**src/rtl/term_net_pkg.sv**
```systemverilog
// Shared types, defaults and the term-to-net bit mapping for the term_net bridge.
package term_net_pkg;

    localparam int DEF_WIDTH    = 32;
    localparam int DEF_CHANNELS = 2;
    localparam int DEF_REVERSE  = 0;
    localparam int DEF_COUNT_W  = 16;
    // Upper bound on channel width accepted by bit_map.
    localparam int MAX_WIDTH    = 1024;

    typedef enum logic [1:0] {
        EMPTY = 2'd0,
        FULL1 = 2'd1,
        FULL2 = 2'd2
    } state_t;

    // Maps the low `width` bits of data; rev=1 makes net bit i = term bit width-1-i.
    function automatic logic [MAX_WIDTH-1:0] bit_map(
        input logic [MAX_WIDTH-1:0] data,
        input logic                 rev,
        input int                   width
    );
        logic [MAX_WIDTH-1:0] flipped;
        flipped = {<<{data}};
        if (rev) begin
            bit_map = flipped >> (MAX_WIDTH - width);
        end else begin
            bit_map = data;
        end
    endfunction

endpackage

```
**src/rtl/term_net_skid.sv**
```systemverilog
// One bridge channel: 2-entry valid/ready skid buffer with bit mapping at accept
// and a wrapping count of completed output transfers.
module term_net_skid
    import term_net_pkg::*;
#(
    parameter int WIDTH   = DEF_WIDTH,
    parameter int COUNT_W = DEF_COUNT_W
) (
    input  logic               clk,
    input  logic               rst_n,
    input  logic               rev,
    input  logic               in_valid,
    output logic               in_ready,
    input  logic [WIDTH-1:0]   in_data,
    output logic               out_valid,
    input  logic               out_ready,
    output logic [WIDTH-1:0]   out_data,
    output logic [COUNT_W-1:0] out_count
);

    state_t             state_reg;
    state_t             state_next;
    logic [WIDTH-1:0]   main_reg;
    logic [WIDTH-1:0]   skid_reg;
    logic [COUNT_W-1:0] count_reg;
    logic [WIDTH-1:0]   mapped;
    logic               accept;
    logic               xfer;

    assign mapped = WIDTH'(bit_map(MAX_WIDTH'(in_data), rev, WIDTH));
    assign accept = in_valid & in_ready;
    assign xfer   = out_valid & out_ready;

    always_ff @(posedge clk or negedge rst_n) begin
        if (!rst_n) begin
            state_reg <= EMPTY;
        end else begin
            state_reg <= state_next;
        end
    end

    always_comb begin
        state_next = state_reg;
        case (state_reg)
            EMPTY: begin
                if (accept) state_next = FULL1;
            end
            FULL1: begin
                if (accept && !xfer)      state_next = FULL2;
                else if (!accept && xfer) state_next = EMPTY;
            end
            FULL2: begin
                if (xfer) state_next = FULL1;
            end
            default: state_next = EMPTY;
        endcase
    end

    // Handshake flags depend only on the state register, so in_ready never
    // follows out_ready combinationally.
    always_comb begin
        in_ready  = 1'b1;
        out_valid = 1'b0;
        case (state_reg)
            EMPTY: begin
                in_ready  = 1'b1;
                out_valid = 1'b0;
            end
            FULL1: begin
                in_ready  = 1'b1;
                out_valid = 1'b1;
            end
            FULL2: begin
                in_ready  = 1'b0;
                out_valid = 1'b1;
            end
            default: begin
                in_ready  = 1'b1;
                out_valid = 1'b0;
            end
        endcase
    end

    always_ff @(posedge clk or negedge rst_n) begin
        if (!rst_n) begin
            main_reg  <= '0;
            skid_reg  <= '0;
            count_reg <= '0;
        end else begin
            case (state_reg)
                EMPTY: begin
                    if (accept) main_reg <= mapped;
                end
                FULL1: begin
                    if (accept && xfer) main_reg <= mapped;
                    else if (accept)    skid_reg <= mapped;
                end
                FULL2: begin
                    if (xfer) main_reg <= skid_reg;
                end
                default: ;
            endcase
            if (xfer) count_reg <= count_reg + COUNT_W'(1);
        end
    end

    assign out_data  = main_reg;
    assign out_count = count_reg;

endmodule

```
**src/rtl/term_net_bridge.sv**
```systemverilog
// Registered term-to-net bridge: CHANNELS independent skid-buffered buses with
// per-channel bit-order mapping and transfer counters.
module term_net_bridge
    import term_net_pkg::*;
#(
    parameter int WIDTH    = DEF_WIDTH,
    parameter int CHANNELS = DEF_CHANNELS,
    parameter int REVERSE  = DEF_REVERSE,
    parameter int COUNT_W  = DEF_COUNT_W
) (
    input  logic                        clk,
    input  logic                        rst_n,
    input  logic [CHANNELS-1:0]         in_valid,
    output logic [CHANNELS-1:0]         in_ready,
    input  logic [CHANNELS*WIDTH-1:0]   in_data,
    input  logic [CHANNELS-1:0]         cfg_reverse,
    output logic [CHANNELS-1:0]         out_valid,
    input  logic [CHANNELS-1:0]         out_ready,
    output logic [CHANNELS*WIDTH-1:0]   out_data,
    output logic [CHANNELS*COUNT_W-1:0] out_count
);

    localparam logic REV_DEFAULT = (REVERSE != 0);

    generate
        for (genvar gi = 0; gi < CHANNELS; gi++) begin : g_chan
            term_net_skid #(
                .WIDTH   (WIDTH),
                .COUNT_W (COUNT_W)
            ) u_skid (
                .clk       (clk),
                .rst_n     (rst_n),
                .rev       (cfg_reverse[gi] ^ REV_DEFAULT),
                .in_valid  (in_valid[gi]),
                .in_ready  (in_ready[gi]),
                .in_data   (in_data[gi*WIDTH +: WIDTH]),
                .out_valid (out_valid[gi]),
                .out_ready (out_ready[gi]),
                .out_data  (out_data[gi*WIDTH +: WIDTH]),
                .out_count (out_count[gi*COUNT_W +: COUNT_W])
            );
        end
    endgenerate

endmodule

```
**config.mk**
```make
export PLATFORM = asap7
export DESIGN_NAME = term_net_bridge
export DESIGN_NICKNAME = d
export VERILOG_FILES = /design/src/rtl/term_net_pkg.sv /design/src/rtl/term_net_skid.sv /design/src/rtl/term_net_bridge.sv
export SDC_FILE = /design/constraint.sdc
export NUM_CORES = 1
export LEC_CHECK = 0
export BUFFER_PORTS_ARGS = -buffer_cell BUFx2_ASAP7_75t_R
export CAP_MARGIN = 40
export CORE_ASPECT_RATIO = 1.75
export CORE_MARGIN = 1.2
export CORE_UTILIZATION = 50
export CORNER = WC
export DETAILED_ROUTE_END_ITERATION = 6
export PLACE_DENSITY = 0.75
export SYNTH_ARGS = -nofsm -noshare
export SYNTH_HDL_FRONTEND = slang
export SYNTH_HIERARCHICAL = 1
export SYNTH_MINIMUM_KEEP_SIZE = 0
export SYNTH_SLANG_ARGS = --single-unit
```
**constraint.sdc**
```tcl
# times in ps, capacitances in fF
create_clock -name clk -period 400 [get_ports clk]
set_clock_uncertainty 10 [all_clocks]
set_input_delay 60 -clock clk [delete_from_list [all_inputs] [get_ports clk]]
set_output_delay 60 -clock clk [all_outputs]
set_load 2 [all_outputs]
```
==> impl_results.md, run 1 <==
* Status: finished with violations
* Failing checks: negative setup slack
* Post-route DRC at 0
* Leading post-synthesis cells by cell area: DFFASRHQNx1, AO211x2, AO21x1, AOI21x1, OAI21x1
* Worst-Skew Late Latency at approximately 110 ps
* Final nets at 1554
* Crit end category: flip-flop
* Max Transition Viols Final at 0
* M4 wire length at approximately 280 um
* Die area at 390 um^2
* Endpoints failing setup at between 80 and 90
* N_diodes at 0
* Hold path depth at 4
* Top cell type's share of synthesized area at 41.7%
* Area of the multi-input gates at 77.4 um^2
* CP Cell Sequence: BUFx3, XNOR2x1, BUFx3, INVx3, BUFx2, AND4x1, AND3x1, XNOR2x2
* Synth cell count leaders: DFFASRHQNx1, AO21x1, INVx1, BUFx2, AND3x1
* Final worst slack at -33.5 ps
* Worst-path maximum fanout at 3
* CTS tree: built
* VDD IR max at 3.81 mV
* Pre-Repair DR Iteration Count at 4
* Worst Tran Pin Value at 206 ps
* Synth-to-layout area growth at 30.4%
* Area leader, netlist: DFFASRHQNx1
* Final Hold Fails at 0
* Filler cells at around 1400
* Avg Cell Area, Syn at approximately 0.15 um^2
* Final period utilization at 108%
* Top layer reached by signal wires: M5
* RSZ-0062 raised after global routing: true
* Ys async rst share at 100%
* Share of cells above drive strength 1 at 43.5%
* Core Footprint at 295 um^2
* Aggregate global-route resource usage at between 10% and 20%
* Cell Area, Synth at 149 um^2
* RePlAce Congestion at ~0.55
* Register area at roughly 62 um^2
* Post-DRT Antenna Nets at 0
* GR Overflow Total at 0
* Vias/cell at 6.79
* WL/cell at 2.16 um
* Cell variety after synth at 23
* Hold WS at 2.80 ps
* Yosys Warn Count at 34
* Sequential-to-total area share from yosys stat at between 40% and 50%
* Final period demand of the worst path at about 430 ps
* Critical path's largest stage delay at 99 ps
* Clk Tree Root Cell: BUFx8
* Vias post-DR at 11300
* CP Launch Type: flip-flop
* Worst slew margin at between 30 and 40%
* Setup TNS at -861 ps
* IO buf count at 171
* Final wirelength at ~3600 um
* Cell mode on critical path: BUFx3
* Starting Density at 50.6%
* Die height at 25.3 um
* Htree depth at 4
* # Max-Cap Violations at 0
* Post-DP HPWL at 2480 um
* Vias in the first global route at 10500
* M3 WL at 2080 um
* M2 Routed Length at 1130 um
* Worst path arrival time at 501 ps
* Worst hold path class: input port to flip-flop
* Top FF cell, synth: DFFASRHQNx1
* Largest net degree at the start of global routing at 67
* Count leader, synth: DFFASRHQNx1
* TritonCTS Buffers at 17
* Initial DRC count at 206
* Setup CP Type: flip-flop to flip-flop
* Post-Synthesis Cells at between 1000 and 1500
* Max Fclk at 2.31 GHz
* R2R depth at 8
* Chip Width at ~15 um
* FF+latch count, synth at 164
* Pwr per Cell Area at 9280 nW/um^2
* First-pass GRT wire length at 5430 um
* Leak at 1950 nW
* Critical Path RT at 467 ps
* # clock sinks at 164
* CTS Buffer Depth at 2
* Row cnt at 84
* Worst-path clk slew at 20 ps
* Slowest CP cell: DFFASRHQNx1
* # IOs at 172
-- metal layers --
layer	track usage (%)	up-vias
M1	-	4226
M2	21.1	6307
M3	25.1	656
M4	2.46	93
M5	2.82	0
M6	0	0
M7	0	-
-- worst max-delay path: cells and delay by family, from the launching register on --
| kind | cells | cell delay, ps |
|---|---|---|
| flops | 1 | 99 |
| xor+xnor | 2 | 71 |
| simple gates | 2 | 106 |
| buf+inv | 4 | 111 |
-- logic make-up after synthesis --
logic type                Yosys count  share of synthesized area (%)
AOI/OAI and AO/OA                 400                           33.1
and+or+nand+nor                   244                           14.7
buffers and inverters             190                           7.41
DFF                               164                           41.7
xor gates and xnor gates           28                           3.11
other                               2                         0.0586
-- power by group --
part           internal, W  switching, W  leakage, nW
sequential        0.000556      0.000101          410
clock             0.000248      0.000159          135
combinational     0.000381      0.000359         1410
total              0.00118      0.000619         1950
-- layout by cell type, fill, tap and decap left out, types with 66 or more instances in the layout --
master	instances
DFFASRHQNx1	164
BUFx2	276
TIEHIx1	164
AO21x1	130
AND3x1	70
OA21x2	68
AND2x2	66
AOI21x1	68
INVx1	100
OAI21x1	68
-- final timing paths --
check	from	slack (ps)	end
worst min-delay path	in_data[55]	3	g_chan[1].u_skid/out_data[23]$_DFFE_PN0P_
max in group asynchronous	rst_n	230	g_chan[0].u_skid/out_data[13]$_DFFE_PN0P_
min in group asynchronous	rst_n	12	g_chan[0].u_skid/out_data[12]$_DFFE_PN0P_
worst max register to register	g_chan[0].u_skid/state_reg[0]$_DFFE_PN0P_	-34	g_chan[0].u_skid/out_count[4]$_DFFE_PN0P_
worst min register to register	g_chan[0].u_skid/skid_reg[13]$_DFFE_PN0P_	93	g_chan[0].u_skid/skid_reg[13]$_DFFE_PN0P_
worst max-delay path	g_chan[0].u_skid/state_reg[0]$_DFFE_PN0P_	-34	g_chan[0].u_skid/out_count[4]$_DFFE_PN0P_
-- through the flow --
step | power (W) | std cells | setup slack [ps] | util, % | instance area, um^2
4_1_cts | 0.00177 | 1633 | -30.1 | 63.8 | 188
6_report | 0.00181 | 1662 | -33.5 | 65.9 | 195
2_1_floorplan | 0.00113 | 1190 | -16.1 | - | 156
3_5_place_dp | 0.00134 | 1533 | -11.4 | 59.6 | 176
3_3_place_gp | 0.00133 | 1533 | -5.20 | 59.6 | 176
5_1_grt | 0.00187 | 1662 | -40.0 | 65.9 | 195
-- layout make-up --
type | instances | share of cell area, %
Clock buffer | 23 | 3.02
Timing Repair Buffer | 357 | 16.2
Clock inverter | 8 | 0.330
Inverter | 106 | 2.48
Sequential cell | 164 | 31.9
Tie cell | 164 | 3.69
Multi-Input combinational cell | 672 | 39.8
Tap cell | 168 | 2.52
-- repair_timing --
action	CTS	global route
hold buffers	57	2
cloned	1	11
endpoints found under the setup margin	15	122
endpoints found under the hold margin	125	2
setup buffers	12	18
pin swaps	20	28
Note: power is estimated with default switching activity, not from simulation.
==> run 2, diff against run 1 <==
--- a/config.mk
+++ b/config.mk
@@ -12,9 +12,7 @@
 export CORE_UTILIZATION = 50
 export CORNER = WC
 export DETAILED_ROUTE_END_ITERATION = 6
-export PLACE_DENSITY = 0.75
+export PLACE_DENSITY = 0.76
 export SYNTH_ARGS = -nofsm -noshare
 export SYNTH_HDL_FRONTEND = slang
-export SYNTH_HIERARCHICAL = 1
-export SYNTH_MINIMUM_KEEP_SIZE = 0
 export SYNTH_SLANG_ARGS = --single-unit
==> run 2 against run 1 <==
The flow still finishes with violations (negative setup slack). Sequential power about the same. Worst hold slack better by 2.1 ps. Synthesized cell count is 0.97% lower. Global-route usage fell by 0.068 points. Sequential share of layout area increased by 2.6 points. Critical path depth is the same. Total power is 0.70% higher. Via count fell by 9.9%. Clock-buffer cell count rose by 1. Sequential cell count unchanged. Utilization grew 2.9 points. Final cell count fell by 3.2%. Largest power group unchanged.
==> impl_results.md, run 2 <==
* GR Overflow Total at 0 (unchanged)
* Post-route DRC at 0 (unchanged)
* CP Cell Sequence: BUFx3, BUFx6f, OA211x2, AO21x2, BUFx6f, BUFx12f, NOR2x2, AO21x1 (was BUFx3, XNOR2x1, BUFx3, INVx3, BUFx2, AND4x1, AND3x1, XNOR2x2)
* N_diodes at 0 (unchanged)
* FF+latch count, synth at 164 (unchanged)
* Synth cell count leaders: INVx1, DFFASRHQNx1, AO21x1, OA21x2, OR3x1 (was DFFASRHQNx1, AO21x1, INVx1, BUFx2, AND3x1)
* M3 WL at 1740 um (was 2080 um)
* IO buf count at 171 (unchanged)
* TritonCTS Buffers at 17 (unchanged)
* Final period demand of the worst path at 433 ps (was 434 ps)
* Psw at 0.000596 W (was 0.000619 W)
* Slowest CP cell: DFFASRHQNx1 (unchanged)
* Final nets at 1510 (was 1554)
* Pwr per Cell Area at 10100 nW/um^2 (was 9280 nW/um^2)
* Cell Area, Synth at 133 um^2 (was 149 um^2)
* CTS tree: built (unchanged)
* Die height at 24.0 um (was 25.3 um)
* Ys async rst share at 100% (unchanged)
* Vias/cell at 6.32 (was 6.79)
* Core Footprint at 261 um^2 (was 295 um^2)
* Worst-Skew Late Latency at 115 ps (about the same)
* Reg power frac at 36.3% (was 36.4%)
* RSZ-0062 raised after global routing: true (unchanged)
* Switch share at 32.8% (was 34.3%)
* CTS Buffer Depth at 2 (unchanged)
* Critical Path RT at 469 ps (was 467 ps)
* Initial DRC count at 155 (was 206)
* Cell variety after synth at 24 (was 23)
* Vias post-DR at 10200 (was 11300)
* Hold Crit Start: in_data[2] (was in_data[55])
* Worst-path maximum fanout at 7 (was 3)
* Count leader, synth: INVx1 (was DFFASRHQNx1)
* Max Transition Viols Final at 0 (unchanged)
* Worst Tran Pin Value at 222 ps (was 206 ps)
* Worst hold path class: input port to flip-flop (unchanged)
* Endpoints failing setup at 149 (was 83)
* Max Fclk at 2.31 GHz (about the same)
* Post-Synthesis Cells at 1018 (was 1028)
* Crit Reg-Reg Startpoint: g_chan[0].u_skid.state_reg[1]$_DFFE_PN0P_ (was g_chan[0].u_skid/state_reg[0]$_DFFE_PN0P_)
* Worst path arrival time at 502 ps (was 501 ps)
* Failing checks: negative setup slack (unchanged)
* Commonest non-fill, non-tap cell in the layout: BUFx2 (unchanged)
* Post-DP HPWL at 2130 um (was 2480 um)
* Worst slew margin at 30.8% (was 35.7%)
* # clock sinks at 164 (unchanged)
* Leak at 1890 nW (was 1950 nW)
* Final Power at 0.00182 W (was 0.00181 W)
* Final core occ at 68.9% (was 65.9%)
* Aggregate global-route resource usage at 10.6% (was 10.7%)
* Status: finished with violations (unchanged)
* Row cnt at 79 (was 84)
* # IOs at 172 (unchanged)
* Critical path's largest stage delay at 93 ps (was 99 ps)
* VDD IR max at 3.59 mV (was 3.81 mV)
* Leading post-synthesis cells by cell area: DFFASRHQNx1, OA21x2, AO21x1, INVx1, OR3x1 (was DFFASRHQNx1, AO211x2, AO21x1, AOI21x1, OAI21x1)
* Cell mode on critical path: BUFx6f (was BUFx3)
* Pre-Repair DR Iteration Count at 4 (unchanged)
* Worst-path clk slew at 20 ps (about the same)
* Final Hold Fails at 0 (unchanged)
* M2 Routed Length at 943 um (was 1130 um)
* Internal cell power at 0.00122 W (was 0.00118 W)
* Vias in the first global route at 9532 (was 10500)
* Post-DRT Antenna Nets at 0 (unchanged)
* Htree depth at 4 (unchanged)
* Setup CP Type: flip-flop to flip-flop (unchanged)
* Crit end category: flip-flop (unchanged)
* Area leader, netlist: DFFASRHQNx1 (unchanged)
* CP Launch Type: flip-flop (unchanged)
* Starting Density at 50.9% (was 50.6%)
* Yosys Warn Count at 1 (was 34)
* Clk pwr share at 24.9% (was 22.5%)
* Final worst slack at -33.4 ps (was -33.5 ps)
* Final wirelength at 3100 um (was 3590 um)
* Final period utilization at 108% (about the same)
* Die area at 353 um^2 (was 390 um^2)
* M4 wire length at 311 um (was 281 um)
* Largest net degree at the start of global routing at 69 (was 67)
* Avg Cell Area, Syn at 0.131 um^2 (was 0.145 um^2)
* CP startpoint: g_chan[0].u_skid.state_reg[1]$_DFFE_PN0P_ (was g_chan[0].u_skid/state_reg[0]$_DFFE_PN0P_)
* RePlAce Congestion at 0.554 (was 0.546)
* Share of cells above drive strength 1 at 44.4% (was 43.5%)
* Chip Width at 14.7 um (was 15.5 um)
* Most frequent cells in the layout: BUFx2, INVx1, DFFASRHQNx1, TIEHIx1, AO21x1 (was BUFx2, DFFASRHQNx1, TIEHIx1, AO21x1, INVx1)
* Clk Tree Root Cell: BUFx8 (unchanged)
* First-pass GRT wire length at 4840 um (was 5430 um)
* Comb pwr share at 38.8% (was 41.0%)
* Top FF cell, synth: DFFASRHQNx1 (unchanged)
* WL/cell at 1.93 um (was 2.16 um)
* # Max-Cap Violations at 0 (unchanged)
* Synth-to-layout area growth at 35.3% (was 30.4%)
* Sequential-to-total area share from yosys stat at 46.7% (was 41.7%)
* Top cell type's share of synthesized area at 46.7% (was 41.7%)
run 2: cell types whose count changed after synthesis, sizes merged, moves of 62 or more:
cell / before / now
AND3: 70 / 0
AO211: 64 / 0
AOI21: 68 / 1
INV: 106 / 174
OA21: 68 / 130
OR3: 12 / 82
run 2: cells by family after synthesis:
logic type             Yosys count  synth area share, %
buffers and inverters          242                 9.64
other                            1               0.0329
flip-flops                     164                 46.7
AND/OR/NAND/NOR                309                 20.5
XOR/XNOR                        25                 3.10
AO/OA/AOI/OAI                  277                 19.9
run 2: layout make-up:
cell class	instances	area (um^2)
multi-input cells	612	62.2
well taps	158	4.61
tie cells	164	7.17
inverters	174	7.74
clock buffers	24	6.71
clock inverters	8	0.700
fillers	1296	81.4
repair buffers	305	28.7
flip-flops and latches	164	62.2
run 2: worst paths after layout:
path,to,slack [ps],cells past startpoint
worst max-delay path,g_chan[0].u_skid.out_data[18]$_DFFE_PN0P_,-33,8
min in group asynchronous,g_chan[0].u_skid.out_count[14]$_DFFE_PN0P_,10,4
worst min register to register,g_chan[1].u_skid.out_count[15]$_DFFE_PN0P_,90,2
worst max register to register,g_chan[0].u_skid.out_data[18]$_DFFE_PN0P_,-33,8
worst min-delay path,g_chan[0].u_skid.skid_reg[2]$_DFFE_PN0P_,5,3
max in group asynchronous,g_chan[0].u_skid.skid_reg[14]$_DFFE_PN0P_,260,4
run 2: metrics by stage:
step | cell area (um^2) | hold slack, ps | worst slack, ps | setup TNS, ps | cells
finish | 180 | 4.85 | -33.4 | -2714 | 1609
global route | 180 | 0.135 | -41.8 | -3746 | 1609
CTS | 174 | 0.507 | -30.8 | -2471 | 1584
detailed placement | 158 | 76.7 | -23.7 | -692 | 1508
global placement | 158 | 77.1 | -20.3 | -488 | 1508
floorplan | 141 | 21.8 | -19.1 | -134 | 1181
run 2: timing repair:
item / 4_1_cts / 5_1_grt
pin swaps: 15 / 14
endpoints found under the hold margin: 73 / 3
cloned: 15 / 8
setup endpoints to repair: 104 / 160
setup buffers: 21 / 15
hold buffers: 8 / 3
run 2: critical path: cells and delay by family (launching register included):
family	cells	cell delay, ps
AO/OA/AOI/OAI	3	131
AND/OR/NAND/NOR	1	16
flip-flops	1	93
buffers and inverters	4	138
run 2: routing by layer:
layer / vias up / GRT usage [%]
M2: 5608 / 20.2
M3: 577 / 24.0
M4: 96 / 3.95
M6: 0 / 0
M5: 2 / 3.38
M7: - / 0
M1: 3885 / -
run 2: power by group through the flow:
stage	Combinational [W]	Clock [W]	Sequential, W
2_1_floorplan	0.000451	0	0.000642
3_3_place_gp	0.000611	0	0.000644
3_5_place_dp	0.000617	0	0.000645
4_1_cts	0.000670	0.000455	0.000645
5_1_grt	0.000743	0.000469	0.000668
6_report	0.000706	0.000452	0.000660
==> run 3, diff against run 2 <==
--- a/config.mk
+++ b/config.mk
@@ -12,6 +12,7 @@
 export CORE_UTILIZATION = 50
 export CORNER = WC
 export DETAILED_ROUTE_END_ITERATION = 6
+export MAX_ROUTING_LAYER = M5
 export PLACE_DENSITY = 0.76
 export SYNTH_ARGS = -nofsm -noshare
 export SYNTH_HDL_FRONTEND = slang
==> run 3 against run 2 <==
The flow still finishes with violations (negative setup slack). Register-to-register slack got worse by 2 ps. Routed wire length rose by 0.87%. Sequential power rose by 1%. Largest cell class unchanged. Largest power group unchanged.
==> impl_results.md, run 3 (synthesized netlist as in run 2, its figures left out) <==
* IO buf count at 171 (unchanged)
* Max Transition Viols Final at 0 (unchanged)
* Failing checks: negative setup slack (unchanged)
* Final period utilization at 109% (was 108%)
* Share of cells above drive strength 1 at 46.1% (was 44.4%)
* Final Hold Fails at 0 (unchanged)
* Crit Reg-Reg Startpoint: g_chan[1].u_skid.out_count[2]$_DFFE_PN0P_ (was g_chan[0].u_skid.state_reg[1]$_DFFE_PN0P_)
* Worst-path clk slew at 20 ps (about the same)
* Clk Tree Root Cell: BUFx8 (unchanged)
* M4 wire length at 292 um (was 311 um)
* CTS Buffer Depth at 2 (unchanged)
* Reg2Reg Capture Point: g_chan[1].u_skid.out_count[12]$_DFFE_PN0P_ (was g_chan[0].u_skid.out_data[18]$_DFFE_PN0P_)
* CP Launch Type: flip-flop (unchanged)
* Post-DRT Antenna Nets at 0 (unchanged)
* RSZ-0062 raised after global routing: true (unchanged)
* Worst path arrival time at 506 ps (was 502 ps)
* Htree depth at 4 (unchanged)
* Row cnt at 79 (unchanged)
* TritonCTS Buffers at 17 (unchanged)
* Final Power at 0.00182 W (about the same)
* R2R depth at 5 (was 8)
* M2 Routed Length at 952 um (was 943 um)
* M3 WL at 1770 um (was 1740 um)
* CTS tree: built (unchanged)
* Commonest non-fill, non-tap cell in the layout: BUFx2 (unchanged)
* Starting Density at 50.9% (unchanged)
* Die area at 353 um^2 (unchanged)
* Reg2reg setup slack at -36 ps (was -33 ps)
* Final nets at 1509 (was 1510)
* Largest net degree at the start of global routing at 69 (unchanged)
* First-pass GRT wire length at 4800 um (was 4840 um)
* WHS Endpoint: g_chan[0].u_skid.skid_reg[27]$_DFFE_PN0P_ (was g_chan[0].u_skid.skid_reg[2]$_DFFE_PN0P_)
* Core Footprint at 261 um^2 (unchanged)
* Max Fclk at 2.29 GHz (was 2.31 GHz)
* Critical Path RT at 470 ps (was 469 ps)
* Cell count after placement at 1510 (was 1508)
* Vias in the first global route at 9588 (was 9532)
* Delay-heaviest family, CP: simple AND/OR/NAND/NOR gates (was buffers and inverters)
* Hold path depth at 3 (unchanged)
* Vias/cell at 6.31 (was 6.32)
* Buf/Inv on CP at 1 (was 4)
* Most frequent cells in the layout: BUFx2, INVx1, DFFASRHQNx1, TIEHIx1, AO21x1 (unchanged)
* Place WS at -25.8 ps (was -23.7 ps)
* Filler cells at 1248 (was 1296)
* Worst-path maximum fanout at 6 (was 7)
* Worst-Skew Late Latency at 116 ps (was 115 ps)
* Status: finished with violations (unchanged)
* Critical path's largest stage delay at 96 ps (was 93 ps)
* Leak at 1930 nW (was 1890 nW)
* Endpoints failing setup at 147 (was 149)
* CP Cell Sequence: OR4x1, OR5x1, BUFx6f, OR3x1, XNOR2x2 (was BUFx3, BUFx6f, OA211x2, AO21x2, BUFx6f, BUFx12f, NOR2x2, AO21x1)
* Final period demand of the worst path at 436 ps (was 433 ps)
* Synth-to-layout area growth at 37.0% (was 35.3%)
* Non-filler instance count after layout at 1608 (was 1609)
* Pwr per Cell Area at 9990 nW/um^2 (was 10100 nW/um^2)
* Worst slew margin at 35.6% (was 30.8%)
* Pre-Repair DR Iteration Count at 4 (unchanged)
* Final Cell Area at 182 um^2 (was 180 um^2)
* # clock sinks at 164 (unchanged)
* DP Area at 159 um^2 (was 158 um^2)
* # IOs at 172 (unchanged)
* Worst hold path class: input port to flip-flop (unchanged)
* WL/cell at 1.95 um (was 1.93 um)
* Vias post-DR at 10100 (was 10200)
* Post-DP HPWL at 2120 um (was 2130 um)
* # Max-Cap Violations at 0 (unchanged)
* Chip Width at 14.7 um (unchanged)
* VDD IR max at 3.64 mV (was 3.59 mV)
* GR Overflow Total at 0 (unchanged)
* Final wirelength at 3130 um (was 3100 um)
* Slowest CP cell: OR5x1 (was DFFASRHQNx1)
* Die height at 24.0 um (unchanged)
* Crit end category: flip-flop (unchanged)
* Initial DRC count at 206 (was 155)
* N_diodes at 0 (unchanged)
* Aggregate global-route resource usage at 13.9% (was 10.6%)
* Hold Crit Start: in_data[27] (was in_data[2])
* Setup CP Type: flip-flop to flip-flop (unchanged)
* Worst Tran Pin Value at 206 ps (was 222 ps)
* Post-route DRC at 0 (unchanged)
* RePlAce Congestion at 0.605 (was 0.554)
* Final worst slack at -35.9 ps (was -33.4 ps)
[run 3: changes by cell type in the layout (fill, tap and decap cells not counted), moves of 2 or more]
cell and delta:
BUFx10 -5, BUFx12f +6, BUFx2 -8, BUFx3 +3
BUFx4f +4, BUFx6f -3, INVx1 -2, INVx3 -2
INVx4 +2, INVx5 +4, NAND2x1 -5, NAND2x2 +5
NOR2x1 -20, NOR2x2 +20
[run 3: power by group]
| part | internal, W | leakage [nW] | switching (W) |
|---|---|---|---|
| combinational | 0.000401 | 1380 | 0.000325 |
| clock | 0.000254 | 145 | 0.000171 |
| sequential | 0.000547 | 409 | 0.000120 |
| total | 0.00120 | 1930 | 0.000616 |
[run 3: how the worst max path moves through the flow]
stage                                              start                                         end  slack, ps  cells after the start
2_1_floorplan  g_chan[0].u_skid.out_count[2]$_DFFE_PN0P_  g_chan[0].u_skid.out_count[13]$_DFFE_PN0P_        -19                      5
3_3_place_gp   g_chan[1].u_skid.state_reg[1]$_DFFE_PN0P_   g_chan[1].u_skid.out_data[28]$_DFFE_PN0P_        -21                      6
3_5_place_dp   g_chan[1].u_skid.state_reg[1]$_DFFE_PN0P_   g_chan[1].u_skid.out_data[26]$_DFFE_PN0P_        -26                      6
4_1_cts        g_chan[1].u_skid.state_reg[1]$_DFFE_PN0P_                                out_valid[1]        -31                      5
5_1_grt        g_chan[1].u_skid.state_reg[1]$_DFFE_PN0P_                                out_valid[1]        -43                      5
6_report       g_chan[1].u_skid.out_count[2]$_DFFE_PN0P_  g_chan[1].u_skid.out_count[12]$_DFFE_PN0P_        -36                      5
[run 3: repair_timing]
| action | in CTS | in global routing |
|---|---|---|
| hold endpoints to repair | 71 | 0 |
| pin swaps | 18 | 18 |
| setup endpoints to repair | 113 | 162 |
| hold buffers | 6 | 0 |
| setup buffers | 32 | 15 |
| gates cloned | 16 | 5 |
[run 3: cell type report]
class | instances | area, um^2 | share of cell area (%)
multi-input combinational | 611 | 63.6 | 34.9
sequential | 164 | 62.2 | 34.1
timing repair buffer | 305 | 29.8 | 16.4
inverter | 174 | 7.79 | 4.27
tie | 164 | 7.17 | 3.94
clock buffer | 20 | 5.76 | 3.16
tap | 158 | 4.61 | 2.53
clock inverter | 12 | 1.39 | 0.760
[run 3: worst reg2reg max path: cells and delay by family (launching register included)]
kind | cells | stage delay (ps)
simple gates | 3 | 210
buf+inv | 1 | 43
xor+xnor | 1 | 44
flops | 1 | 93
[run 3: metal layers]
metal,global-route usage [%],vias up,share of wire (%)
M7,-,-,0
M6,-,0,0
M5,3.62,0,3.7
M4,3.47,108,9.3
M3,24.4,608,56
M2,19.9,5548,30
M1,-,3879,-
[run 3: through the flow]
step	util [%]	hold slack, ps	TNS, ps
after detailed placement	60.7	75.8	-801
after floorplan	-	21.8	-134
after global placement	60.7	76.6	-510
after CTS	67.1	0.689	-2116
after global routing	69.7	0.0994	-4274
final	69.7	3.29	-2981
